===== config.mk =====
export PLATFORM = ihp-sg13g2
export DESIGN_NAME = regfile_port_ctrl
export DESIGN_NICKNAME = d
export VERILOG_FILES = /design/src/rtl/regfile_port_ctrl_pkg.sv /design/src/rtl/regfile_port_ctrl.sv
export SDC_FILE = /design/constraint.sdc
export NUM_CORES = 1
export LEC_CHECK = 0
export ABC_CLOCK_PERIOD_IN_PS = 1790
export BUFFER_PORTS_ARGS = -buffer_cell sg13g2_buf_1
export CORE_UTILIZATION = 28
export CTS_BUF_LIST = sg13g2_buf_16
export DETAILED_ROUTE_END_ITERATION = 16
export PLACE_DENSITY = 0.87
export SYNTH_ARGS = -nofsm -noshare
export SYNTH_HDL_FRONTEND = slang
export SYNTH_SLANG_ARGS = --single-unit

===== constraint.sdc =====
create_clock -name clk -period 1.79 [get_ports clk]
set_clock_uncertainty 0.1 [all_clocks]
set_input_delay 0.358 -clock clk [delete_from_list [all_inputs] [get_ports clk]]
set_output_delay 0.358 -clock clk [all_outputs]
set_load 0.02 [all_outputs]

===== src/rtl/regfile_port_ctrl_pkg.sv =====
`default_nettype none
// ============================================================================
// Module  : regfile_port_ctrl_pkg
// Purpose : Shared types and constants for the register-file port controller:
//           the sequencer state encoding, the default geometry of the integer
//           register file and the index of the hard-wired zero register.
// Ports   : none (package)
// Revision: 1.0 - initial release
// ============================================================================
package regfile_port_ctrl_pkg;

    // Default geometry of the architectural register file.
    localparam int NREGS_DEFAULT = 32;
    localparam int XLEN_DEFAULT  = 32;

    // x0 always reads as zero; the controller never lets a non-zero value
    // reach it through the write port.
    localparam logic [4:0] X0_IDX = 5'd0;

    // Sequencer states.
    //   ST_CLEAR    : post-reset walk writing zero to every register
    //   ST_RUN      : normal operation, writeback owns the write port
    //   ST_DBG_READ : debug read has borrowed read port 1, decode stalled
    //   ST_DBG_ACK  : debug completion cycle
    typedef enum logic [1:0] {
        ST_CLEAR    = 2'd0,
        ST_RUN      = 2'd1,
        ST_DBG_READ = 2'd2,
        ST_DBG_ACK  = 2'd3
    } state_e;

endpackage : regfile_port_ctrl_pkg
`default_nettype wire


===== src/rtl/regfile_port_ctrl.sv =====
`default_nettype none
// ============================================================================
// Module  : regfile_port_ctrl
// Purpose : Sequencer/arbiter for the integer register file's write port and
//           read port 1. After reset it writes zero to every register, then
//           gives the write port to pipeline writeback and slots debug
//           reads/writes into the gaps. The register file writes every clock,
//           so an idle write port is driven as the harmless write x0 <- 0.
//
// Configuration:
//   REGFILE_DEBUG_PORT_EN  defined   : debug requester is serviced
//                          undefined : dbg_* inputs ignored, dbg_ack/dbg_rdata
//                                      tied to zero, stall only during clear
//
// Ports:
//   clk, rst_n          clock (rising edge), synchronous active-low reset
//   wb_valid/_rd_*      writeback request (address, data)
//   dec_rs1_address     decode's read-port-1 address
//   rf_rs1_address/data register file read port 1
//   rf_rd_address/data  register file write port (written every cycle)
//   stall               freeze decode and upstream
//   init_done           clear sequence finished (registered)
//   dbg_req/we/addr/    debug request, held until dbg_ack
//   dbg_wdata
//   dbg_ack             one-cycle completion pulse (registered)
//   dbg_rdata           read result, valid with dbg_ack, held until next ack
// Revision: 1.0 - initial release
// ============================================================================
module regfile_port_ctrl
    import regfile_port_ctrl_pkg::*;
#(
    parameter int NREGS = NREGS_DEFAULT,
    parameter int XLEN  = XLEN_DEFAULT
) (
    input  logic                     clk,
    input  logic                     rst_n,
    input  logic                     wb_valid,
    input  logic [$clog2(NREGS)-1:0] wb_rd_address,
    input  logic [XLEN-1:0]          wb_rd_data,
    input  logic [$clog2(NREGS)-1:0] dec_rs1_address,
    output logic [$clog2(NREGS)-1:0] rf_rs1_address,
    input  logic [XLEN-1:0]          rf_rs1_data,
    output logic [$clog2(NREGS)-1:0] rf_rd_address,
    output logic [XLEN-1:0]          rf_rd_data,
    output logic                     stall,
    output logic                     init_done,
    input  logic                     dbg_req,
    input  logic                     dbg_we,
    input  logic [$clog2(NREGS)-1:0] dbg_addr,
    input  logic [XLEN-1:0]          dbg_wdata,
    output logic                     dbg_ack,
    output logic [XLEN-1:0]          dbg_rdata
);

    localparam int            AW       = $clog2(NREGS);
    localparam logic [AW-1:0] ZERO_IDX = AW'(X0_IDX);
    localparam logic [AW-1:0] LAST_IDX = AW'(NREGS - 1);

    state_e          state_q, state_d;
    logic [AW-1:0]   cnt_q, cnt_d;
    logic            init_done_q, init_done_d;
    logic [AW-1:0]   wr_addr;
    logic [XLEN-1:0] wr_data;

`ifdef REGFILE_DEBUG_PORT_EN
    logic            dbg_ack_q, dbg_ack_d;
    logic [XLEN-1:0] dbg_rdata_q, dbg_rdata_d;
`endif

    // ------------------------------------------------------------------
    // State and counter registers
    // ------------------------------------------------------------------
    always_ff @(posedge clk) begin
        if (!rst_n) begin
            state_q     <= ST_CLEAR;
            cnt_q       <= '0;
            init_done_q <= 1'b0;
        end else begin
            state_q     <= state_d;
            cnt_q       <= cnt_d;
            init_done_q <= init_done_d;
        end
    end

`ifdef REGFILE_DEBUG_PORT_EN
    always_ff @(posedge clk) begin
        if (!rst_n) begin
            dbg_ack_q   <= 1'b0;
            dbg_rdata_q <= '0;
        end else begin
            dbg_ack_q   <= dbg_ack_d;
            dbg_rdata_q <= dbg_rdata_d;
        end
    end
`endif

    // ------------------------------------------------------------------
    // Next-state and port muxes
    // ------------------------------------------------------------------
    always_comb begin
        state_d        = state_q;
        cnt_d          = cnt_q;
        init_done_d    = init_done_q;
        wr_addr        = ZERO_IDX;
        wr_data        = '0;
        rf_rs1_address = dec_rs1_address;
        stall          = 1'b0;
`ifdef REGFILE_DEBUG_PORT_EN
        dbg_rdata_d    = dbg_rdata_q;
`endif

        case (state_q)
            ST_CLEAR: begin
                wr_addr = cnt_q;
                stall   = 1'b1;
                cnt_d   = cnt_q + AW'(1);
                if (cnt_q == LAST_IDX) begin
                    state_d     = ST_RUN;
                    init_done_d = 1'b1;
                end
            end

            ST_RUN: begin
                if (wb_valid) begin
                    wr_addr = wb_rd_address;
                    wr_data = wb_rd_data;
                end
`ifdef REGFILE_DEBUG_PORT_EN
                // A debug write only gets the port when writeback is idle;
                // otherwise it simply waits here and retries next cycle.
                else if (dbg_req && dbg_we) begin
                    wr_addr = dbg_addr;
                    wr_data = dbg_wdata;
                    state_d = ST_DBG_ACK;
                end
                // Reads use read port 1, so they never contend with writeback.
                if (dbg_req && !dbg_we) begin
                    state_d = ST_DBG_READ;
                end
`endif
            end

`ifdef REGFILE_DEBUG_PORT_EN
            ST_DBG_READ: begin
                if (wb_valid) begin
                    wr_addr = wb_rd_address;
                    wr_data = wb_rd_data;
                end
                rf_rs1_address = dbg_addr;
                stall          = 1'b1;
                // The register file only shows this cycle's writeback next
                // cycle, so forward it to keep the debug read coherent.
                if (dbg_addr == ZERO_IDX) begin
                    dbg_rdata_d = '0;
                end else if (wb_valid && (wb_rd_address == dbg_addr)) begin
                    dbg_rdata_d = wb_rd_data;
                end else begin
                    dbg_rdata_d = rf_rs1_data;
                end
                state_d = ST_DBG_ACK;
            end

            ST_DBG_ACK: begin
                if (wb_valid) begin
                    wr_addr = wb_rd_address;
                    wr_data = wb_rd_data;
                end
                state_d = ST_RUN;
            end
`endif

            default: begin
                state_d = ST_CLEAR;
            end
        endcase

`ifdef REGFILE_DEBUG_PORT_EN
        dbg_ack_d = (state_d == ST_DBG_ACK);
`endif
    end

    // x0 is hard-wired to zero: whatever source targets it, write zero.
    assign rf_rd_address = wr_addr;
    assign rf_rd_data    = (wr_addr == ZERO_IDX) ? '0 : wr_data;
    assign init_done     = init_done_q;

`ifdef REGFILE_DEBUG_PORT_EN
    assign dbg_ack   = dbg_ack_q;
    assign dbg_rdata = dbg_rdata_q;
`else
    logic unused_dbg;
    assign unused_dbg = ^{dbg_req, dbg_we, dbg_addr, dbg_wdata, rf_rs1_data};
    assign dbg_ack    = 1'b0;
    assign dbg_rdata  = '0;
`endif

endmodule : regfile_port_ctrl
`default_nettype wire


## Word-level counts from Yosys, hierarchy flattened

Index checks and enable logic that the tools add are counted.

| word-level totals | value |
|---|---|
| output and inout bits | 77 |
| input port bits | 116 |
| word-level logic and storage cells | 20 |
| flip-flop bits (word level) | 8 |

| cells by class | value |
|---|---|
| muxes and demuxes | 8 |
| $add $sub $neg | 1 |
| bitwise gates (word level) | 1 |
| eq/ne operators | 3 |
| reductions and logical operators | 4 |

Operators by type and width:

| cell | count |
|---|---|
| $mux 32 | 3 |
| $pmux 5 s2 | 1 |
| $add 5x1->5 const B | 1 |
| $eq 5x5->1 const B | 1 |
| $logic_not 5->1 | 1 |
| $mux 5 | 1 |
| $pmux 2 s2 | 1 |
| $reduce_and 2->1 | 2 |
| $eq 2x1->1 const B | 1 |
| $logic_not 2->1 | 1 |
| $mux 2 | 1 |
| $ne 2x2->1 const B | 1 |
| $mux 1 | 1 |
| $not 1->1 | 1 |

## Depth between registers and ports, before layout

Gate-level depths: netlist of the first run.

| logic depth | value |
|---|---|
| word-level depth | 4 |
| depth in mapped cells | 4 |
| mapped depth without buffers | 3 |

## Worst setup path before layout of the first run

Ideal clock, no wire load.

| timing | value |
|---|---|
| kind | input to output |
| from | in wb_rd_address[1] |
| to | out rf_rd_data[10] |
| slack | 0.468 ns |
| stages on the path | 4 |
| arrival time | 0.864 ns |
| required time | 1.332 ns |
| buffers on the path | 1 |
| path through | nor4_2 > a21oi_2 > buf_8 > and2_1 |

| on the way | value |
|---|---|
| word-level cells in the longest chain between the ends | 4 |

RTL lines:

| element | RTL line | RTL |
|---|---|---|
| from (decl) | regfile_port_ctrl.sv:38 | `input logic [$clog2(NREGS)-1:0] wb_rd_address,` |
| $mux 5 | regfile_port_ctrl.sv:124 | `if (wb_valid) begin` |
| $pmux 5 s2 | regfile_port_ctrl.sv:112 | `case (state_q)` |
| $logic_not 5->1 | regfile_port_ctrl.sv:184 | `assign rf_rd_data = (wr_addr == ZERO_IDX) ? '0 : wr_data;` |
| $mux 32 | regfile_port_ctrl.sv:184 |  |
| to (decl) | regfile_port_ctrl.sv:44 | `output logic [XLEN-1:0] rf_rd_data,` |

No other way between the ends.

## Worst setup path in the final report of the first run

| timing | value |
|---|---|
| from | in wb_valid |
| to | out rf_rd_data[11] |

| on the way | value |
|---|---|
| word-level cells in the longest chain between the ends | 4 |
| elaborated cells between the ends (all ways) | 6 |
| classes of those cells | mux (5); reduce/logical (1) |

RTL lines:

| element | RTL line | RTL |
|---|---|---|
| from (decl) | regfile_port_ctrl.sv:37 | `input logic wb_valid,` |
| $mux 5 | regfile_port_ctrl.sv:124 |  |
| $pmux 5 s2 | regfile_port_ctrl.sv:112 |  |
| $logic_not 5->1 | regfile_port_ctrl.sv:184 |  |
| $mux 32 (*) | regfile_port_ctrl.sv:184 |  |

Mark *: on every way between the ends. The rest lies on a longest branch, timed or not.

==> metrics.csv, run 1 <==
metric,value,unit
# hold bufs at CTS,0,
WHS,0.233,ns
Fmax,0.631,GHz
register area share after synthesis,0.246,
final setup fails,0,
Cell Pwr Density,288,nW/um^2
clock latency on the worst-skew pair,0.12,ns
Metal4 GRT Util,0,
IO buf count,78,
Place WS,0.181,ns
arrival time worst endpoint,1.13,ns
Final Power,0.598,mW
Worst Path Required,1.33,ns
Metal2 GRT Util,0.140,
PostCTS Resize Cnt,0,
Vias per Instance,3.89,
most common cell in the netlist,buf_1,
hold crit path type,flip-flop to flip-flop,
ANT cells,0,
initial antenna violation count,0,
Final period util,0.885,
vias in the first global route,825,
share of layout cells above drive strength 1,0.0335,
unrepaired setup endpoints after global routing,false,
clk root buf,buf_16,
CTS Buffer Depth,2,
I/O Pins,193,
TAP cells,0,
status,completed,
Max Cap Viol,0,
Worst-path clk slew,0.02,ns
Tmin final,1.58,ns
Detailed Route Iter0 Violations,41,
Routed Antenna Nets,0,
CP Class,primary input to output pin,
CTS tree,built,
"Distinct cells, synth",22,
"Primary FF master, synth",dfrbpq_1,
Die Span X,106,um
VDD IR max,3.18,mV
Routed WL per cell,21.3,um
first-pass iteration count of the detailed router,4,
Crit. Startpoint,wb_valid,
H-Tree Depth,1,
Mapped Cells,124,
largest net degree at the start of global routing,9,
GRT busiest layer,Metal2,
first-pass GRT wire length,6330,um
Placeable Area,4770,um^2
post-DP HPWL,4170,um
WL final,4460,um
Final Max Slew Viols,0,
syn_area_per_cell,11.2,um^2
Mapped Area,1390,um^2
"top cells by area, synth","dfrbpq_1, and2_1, buf_1, buf_8, o21ai_1",
All-Layer GR Usage,0.0523,
Synth warnings,1,
pins over their fanout limit,0,
Worst-Margin Slew,0.162,ns
commonest cells in the synthesized netlist,"buf_1, and2_1, dfrbpq_1, inv_1, o21ai_1",
Post-CTS Setup Repair Bufs,0,
nature of the critical path startpoint,primary input,
Total Nets Final,326,
area share of the largest cell type after synthesis,0.246,
Static Leakage,176,nW
Seq cells post-synth,7,
Worst Min Path Start,cnt_q[4],
CTS Buf Count,3,
worst r2r src,state_q[0],
Slew headroom,0.936,
largest area contributor in the netlist,dfrbpq_1,
final worst slack,0.205,ns
detailed-route DRC error count,0,
Die Height,106,um
Setup crit end kind,output pin,
# rows,18,
GPL Wtd Cong,0.481,
worst-path fanout max,8,
DIE AREA,11100,um^2
via count,814,
starting density of the core,0.292,
setup TNS,0,ns
area delta synth->final,49.0,%
"Hold Violations, Final",0,
Metal3 GRT Util,0.0768,
CTS Sinks,7,
grt ovf,0,
-- layout make-up --
type,count,area [um^2]
multi-input cells,66,640
tie cells,40,290
flip-flops and latches,7,343
fillers,319,2690
repair buffers,85,621
inverters,7,38.1
clock buffers,3,136
clock inverters,1,5.44
-- path summary, 6_finish.rpt --
check / to / depth (start not counted) / slack (ns)
max reg2reg: cnt_q[3] / 3 / 0.92
min: cnt_q[4] / 2 / 0.23
max: rf_rd_data[11] / 6 / 0.21
min reg2reg: cnt_q[4] / 2 / 0.23
-- cell usage in the layout (no fill, tap or decap) --
cell type   n
a21o_1      2
a21oi_1     2
a21oi_2     1
and2_1     35
buf_1      83
buf_16      3
buf_2       2
dfrbpq_1    7
inv_1       8
nand2_1     2
nand2b_1    1
nand3_1     3
nand3b_1    2
nor2_1      3
nor2b_1     2
nor3_1      1
nor4_2      1
o21ai_1     7
or3_1       2
tiehi       7
tielo      33
xnor2_1     2
-- worst max-delay path: stages --
cell     delay [ns]
buf_1          0.08
nand2_1        0.10
a21oi_2        0.16
buf_1          0.18
and2_1         0.12
buf_1          0.13
-- stage by stage --
step           cell area [um^2]  std cells   util
6_report                   2070        209  0.435
5_1_grt                    2070        209  0.435
4_1_cts                    2070        209  0.435
3_5_place_dp               1930        205  0.405
3_3_place_gp               1930        205  0.405
2_1_floorplan              1670        162      -
-- layer usage --
metal | routed length, um | share of wire
Metal4 | 21 | 0.0047
Metal2 | 2470 | 0.55
Metal3 | 1960 | 0.44
Metal5 | 0 | 0
-- report_power, final --
group / internal [mW] / switching (mW)
Clock: 0.245 / 0.0581
Sequential: 0.219 / 0.00358
Combinational: 0.0200 / 0.0521
-- sequential cells by signal (all words and copies together) (netlist names) --
| signal | cells |
|---|---|
| cnt_q | 5 |
| init_done | 1 |
| state_q | 1 |
-- cells by family (layout without fill, tap and decap cells) --
| group | after synthesis | in the layout | share of synthesized area |
|---|---|---|---|
| and+or+nand+nor | 52 | 52 | 0.352 |
| other | 2 | 40 | 0.0104 |
| buffers and inverters | 49 | 96 | 0.283 |
| DFF | 7 | 7 | 0.246 |
| AOI/OAI and AO/OA | 12 | 12 | 0.0874 |
| xor gates and xnor gates | 2 | 2 | 0.0209 |
Note: power is estimated with default switching activity, not from simulation.
==> run 2: changes to the inputs <==
==> constraint.sdc (replaced) <==
create_clock -name clk -period 1.79 [get_ports clk]
set_clock_uncertainty 0.1 [all_clocks]
set_input_delay 0.2685 -clock clk [delete_from_list [all_inputs] [get_ports clk]]
set_output_delay 0.2685 -clock clk [all_outputs]
set_load 0.02 [all_outputs]
==> run 2 against run 1 <==
  * Global-route usage is 0.13 points lower
  * Register-to-register slack worse by 0.02 ns
  * Final area is 0.53% lower
==> metrics.csv, run 2 (synthesis gave the netlist of run 1 again) <==
metric,value,unit,change
status,completed,,
TAP cells,0,,unchanged
Top delay family on crit path,buffers and inverters,,
CP Class,primary input to output pin,,
area delta synth->final,48.2,%,
Tmin final,1.41,ns,-0.173 ns
CTS Buf Count,3,,unchanged
Metal2 wire length,2500,um,+1.2%
worst-path cell chain,buf_1 -> nand2_1 -> a21oi_2 -> buf_1 -> and2_1 -> buf_1,,
detailed-route DRC error count,0,,unchanged
Vias per Instance,3.88,,-0.51%
"Most flops, register",cnt_q,,
fillers,323,,+1.3%
routed wl Metal4,13,um,-38%
Post-CTS Setup Repair Bufs,0,,unchanged
first-pass iteration count of the detailed router,4,,unchanged
hold crit path type,primary input to flip-flop,,
Placeable Area,4770,um^2,unchanged
ANT cells,0,,unchanged
arrival time worst endpoint,1.04,ns,-0.09 ns
Fmax,0.708,GHz,+12%
setup TNS,0,ns,unchanged
"commonest cells after routing, fill and taps aside","buf_1, and2_1, tielo",,
Die Height,106,um,unchanged
WL final,4450,um,about the same
# hold bufs at CTS,0,,unchanged
Detailed Route Iter0 Violations,18,,-56%
Multi-input gate area,640,um^2,unchanged
routed length on Metal3,1940,um,-1.1%
"Hold Violations, Final",0,,unchanged
sequential standard cell area,343,um^2,unchanged
GPL Wtd Cong,0.481,,about the same
final setup fails,0,,unchanged
Routed Antenna Nets,0,,unchanged
"commonest non-fill, non-tap cell in the layout",buf_1,,
DIE AREA,11100,um^2,unchanged
VDD IR max,3.38,mV,+6.2%
critical path's slowest cell,buf_1,,
Routed WL per cell,21.4,um,+0.44%
Final Max Slew Viols,0,,unchanged
Worst Path Required,1.42,ns,+0.09 ns
first-pass GRT wire length,6090,um,-3.7%
initial antenna violation count,0,,unchanged
starting density of the core,0.292,,unchanged
WP buf/inv,3,,unchanged
vias in the first global route,830,,+0.61%
max FFs per register,5,,unchanged
post-DP HPWL,4140,um,-0.72%
design area,2060,um^2,-0.53%
Max Cap Viol,0,,unchanged
Slowest Stage Delay on Critical Path,0.18,ns,about the same
Slew headroom,0.929,,-0.00670
Static Leakage,175,nW,-0.61%
clock latency on the worst-skew pair,0.12,ns,about the same
All-Layer GR Usage,0.0509,,-0.00134
Final period util,0.789,,-0.0969
H-Tree Depth,1,,unchanged
CTS tree,built,,
Total Nets Final,325,,-0.31%
CTS Buffer Depth,2,,unchanged
CTS Sinks,7,,unchanged
CP dominant cell by count,buf_1,,
PostCTS Resize Cnt,0,,unchanged
clk root buf,buf_16,,
largest net degree at the start of global routing,9,,unchanged
Setup crit end kind,output pin,,
via count,806,,-0.98%
# rows,18,,unchanged
Final Core Density,0.433,,-0.00228
nature of the critical path startpoint,primary input,,
Die Span X,106,um,unchanged
grt ovf,0,,unchanged
Cell Pwr Density,291,nW/um^2,+0.82%
I/O Pins,193,,unchanged
pins over their fanout limit,0,,unchanged
area of placed instances,1920,um^2,-0.56%
worst-path fanout max,8,,unchanged
unrepaired setup endpoints after global routing,false,,
Worst-path clk slew,0.02,ns,about the same
share of layout cells above drive strength 1,0.0240,,-0.00945
WHS,0.218,ns,-0.0149 ns
IO buf count,78,,unchanged
Worst-Margin Slew,0.178,ns,+0.0168 ns
run 2: changes by cell type in the layout (fill, tap and decap cells not counted), sizes merged:
| cell | change |
|---|---|
| buf | -1 |
run 2: metal layers:
metal / track usage / share of wire / vias up
Metal4: 0 / 0.0029 / 0
Metal3: 0.0778 / 0.44 / 6
Metal1: - / - / 479
Metal2: 0.133 / 0.56 / 321
Metal5: 0 / 0 / -
run 2: stage by stage:
stage / std cells / total power [mW] / setup WS (ns)
after floorplan: 162 / 0.285 / 0.647
after global placement: 204 / 0.290 / 0.382
after detailed placement: 204 / 0.292 / 0.350
after CTS: 208 / 0.599 / 0.345
after global routing: 208 / 0.617 / 0.277
final: 208 / 0.599 / 0.378
run 2: path summary, 6_finish.rpt:
check | from | to | slack (ns) | cells past startpoint
worst min register to register | cnt_q[3] | cnt_q[3] | 0.24 | 2
worst min-delay path | rst_n | state_q[0] | 0.22 | 2
worst max register to register | cnt_q[0] | cnt_q[4] | 0.90 | 3
worst max-delay path | wb_valid | rf_rd_data[8] | 0.38 | 6
run 2: layout make-up:
cell class / instances / area share
clock inverter: 1 / 0.00264
inverter: 7 / 0.0185
clock buffer: 3 / 0.0660
multi-input combinational: 66 / 0.310
sequential: 7 / 0.166
timing repair buffer: 84 / 0.296
tie: 40 / 0.141
run 2: where the power goes:
group	internal (mW)	total [mW]	switching, mW
clock	0.245	0.305	0.0600
combinational	0.0200	0.0719	0.0519
sequential	0.219	0.222	0.00353
==> run 3: changes to the inputs <==
Settings changed: ABC_CLOCK_PERIOD_IN_PS 1790 to 1450, CORE_UTILIZATION 28 to 26, PLACE_DENSITY 0.87 to 0.81.
Clock period 1.79 ns to 1.45 ns, I/O delays scaled along.
==> run 3 against run 2 <==
  * Highest routed layer unchanged
  * Flip-flop and latch count did not move
  * Global-route usage up 0.20 points
  * Sequential share of layout area shrank 0.29 points
  * Count of clock-buffer cells in the layout stayed put
  * Power grew 23%
==> metrics.csv, run 3 (synthesis gave the netlist of run 1 again) <==
metric,value,unit,change
status,completed,,
Worst-path clk slew,0.02,ns,about the same
detailed-route DRC error count,0,,unchanged
CP Class,flip-flop to output pin,,
nature of the critical path startpoint,flip-flop,,
setup TNS,0,ns,unchanged
CTS tree,built,,
Final period util,0.920,,
vias in the first global route,820,,-1.2%
Max Cap Viol,0,,unchanged
DIE AREA,11700,um^2,+5.1%
arrival time worst endpoint,1.02,ns,-0.02 ns
WP buf/inv,3,,unchanged
CTS Buf Count,3,,unchanged
Routed Antenna Nets,0,,unchanged
Multi-input gate area,644,um^2,+0.57%
Metal4 GRT Util,0,,unchanged
initial antenna violation count,0,,unchanged
Slew headroom,0.937,,+0.00836
WL final,4590,um,+3.1%
Die Span X,108,um,+2.5%
Psw,0.142,mW,+23%
CP dominant cell by count,buf_1,,
"Most flops, register",cnt_q,,
Metal3 GRT Util,0.0820,,+0.00422
fin cells,211,,+1.4%
Comb pwr share,0.122,,+0.002
"commonest non-fill, non-tap cell in the layout",buf_1,,
GPL Wtd Cong,0.619,,+29%
worst-path cell chain,nand2_2 -> a21oi_2 -> buf_2 -> buf_1 -> and2_1 -> buf_1,,
Total Nets Final,328,,+0.92%
via count,851,,+5.6%
Die Height,108,um,+2.5%
"Hold Violations, Final",0,,unchanged
Seq pwr share,0.372,,about the same
All-Layer GR Usage,0.0529,,+0.00200
area delta synth->final,50.8,%,
VDD IR max,2.48,mV,-26%
H-Tree Depth,1,,unchanged
share of layout cells above drive strength 1,0.0427,,+0.0186
starting density of the core,0.282,,-0.00966
grt ovf,0,,unchanged
Metal2 GRT Util,0.137,,+0.00407
Placeable Area,4930,um^2,+3.4%
IO buf count,78,,unchanged
"commonest cells after routing, fill and taps aside","buf_1, and2_1, tielo",,
first-pass iteration count of the detailed router,2,,-2
sequential standard cell area,343,um^2,unchanged
worst-path fanout max,7,,-1
Inst Count DP,204,,unchanged
pins over their fanout limit,0,,unchanged
Vias per Instance,4.03,,+4.1%
unrepaired setup endpoints after global routing,false,,
Worst Path Required,1.13,ns,-0.29 ns
CTS Sinks,7,,unchanged
Clock power frac,0.507,,-0.002
TAP cells,0,,unchanged
Static Leakage,181,nW,+3.4%
Place WS,0.0596,ns,-0.291 ns
worst-case reg-to-reg path depth,3,,unchanged
fillers,344,,+6.5%
clock latency on the worst-skew pair,0.12,ns,about the same
Fmax,0.750,GHz,
GRT busiest layer,Metal2,,
Critical Path Stages,6,,unchanged
Worst-Margin Slew,0.157,ns,-0.0210 ns
# rows,18,,unchanged
critical path's slowest cell,dfrbpq_1,,
Top delay family on crit path,buffers and inverters,,
Routed WL per cell,21.8,um,+1.7%
Tmin final,1.33,ns,
internal power,0.597,mW,+23%
I/O Pins,193,,unchanged
final setup fails,0,,unchanged
Detailed Route Iter0 Violations,38,,+20
final worst slack,0.117,ns,-0.262 ns
Cell Pwr Density,352,nW/um^2,+21%
clk root buf,buf_16,,
first-pass GRT wire length,6700,um,+9.9%
Final Max Slew Viols,0,,unchanged
largest net degree at the start of global routing,9,,unchanged
hold depth,2,,unchanged
Slowest Stage Delay on Critical Path,0.24,ns,+0.06 ns
Sw Share,0.192,,-0.000433
max FFs per register,5,,unchanged
Setup crit end kind,output pin,,
area of placed instances,1930,um^2,+0.47%
ANT cells,0,,unchanged
hold crit path type,primary input to flip-flop,,
design area,2100,um^2,+1.8%
post-DP HPWL,4260,um,+2.8%
CTS Buffer Depth,2,,unchanged
run 3: routing by layer:
layer   wire, um  vias up
Metal5         0        -
Metal4        21        0
Metal3      2030       12
Metal2      2550      356
Metal1         -      483
run 3: final cells by class:
cell class                 instances  area share
inverter                           7      0.0182
timing repair buffer              87       0.306
clock buffer                       3      0.0648
tie                               40       0.138
multi-input combinational         66       0.307
sequential                         7       0.163
clock inverter                     1     0.00259
run 3: through the flow:
stage	power, mW	util	hold slack [ns]
after global routing	0.764	0.426	0.181
after floorplan	0.352	-	0.195
final	0.739	0.426	0.175
after CTS	0.740	0.420	0.169
after global placement	0.359	0.391	0.220
after detailed placement	0.361	0.391	0.225
run 3: power groups by stage:
stage	logic, mW	clock network (mW)	registers (mW)
finish	0.0900	0.375	0.275
global route	0.100	0.389	0.275
CTS	0.0849	0.380	0.275
detailed placement	0.0846	0	0.276
global placement	0.0826	0	0.276
floorplan	0.0772	0	0.275
run 3: path summary, 6_finish.rpt:
path	end	from	slack [ns]
max	rf_rd_data[19]	state_q[0]	0.12
min	state_q[0]	rst_n	0.18
max reg2reg	cnt_q[3]	state_q[0]	0.56
min reg2reg	cnt_q[4]	cnt_q[4]	0.23
run 3: what timing repair did:
action / CTS / global route
resized for setup: 0 / 1
hold buffers: 0 / 0
endpoints found under the setup margin: 0 / 10
hold endpoints to repair: 0 / 0
setup buffers: 0 / 3
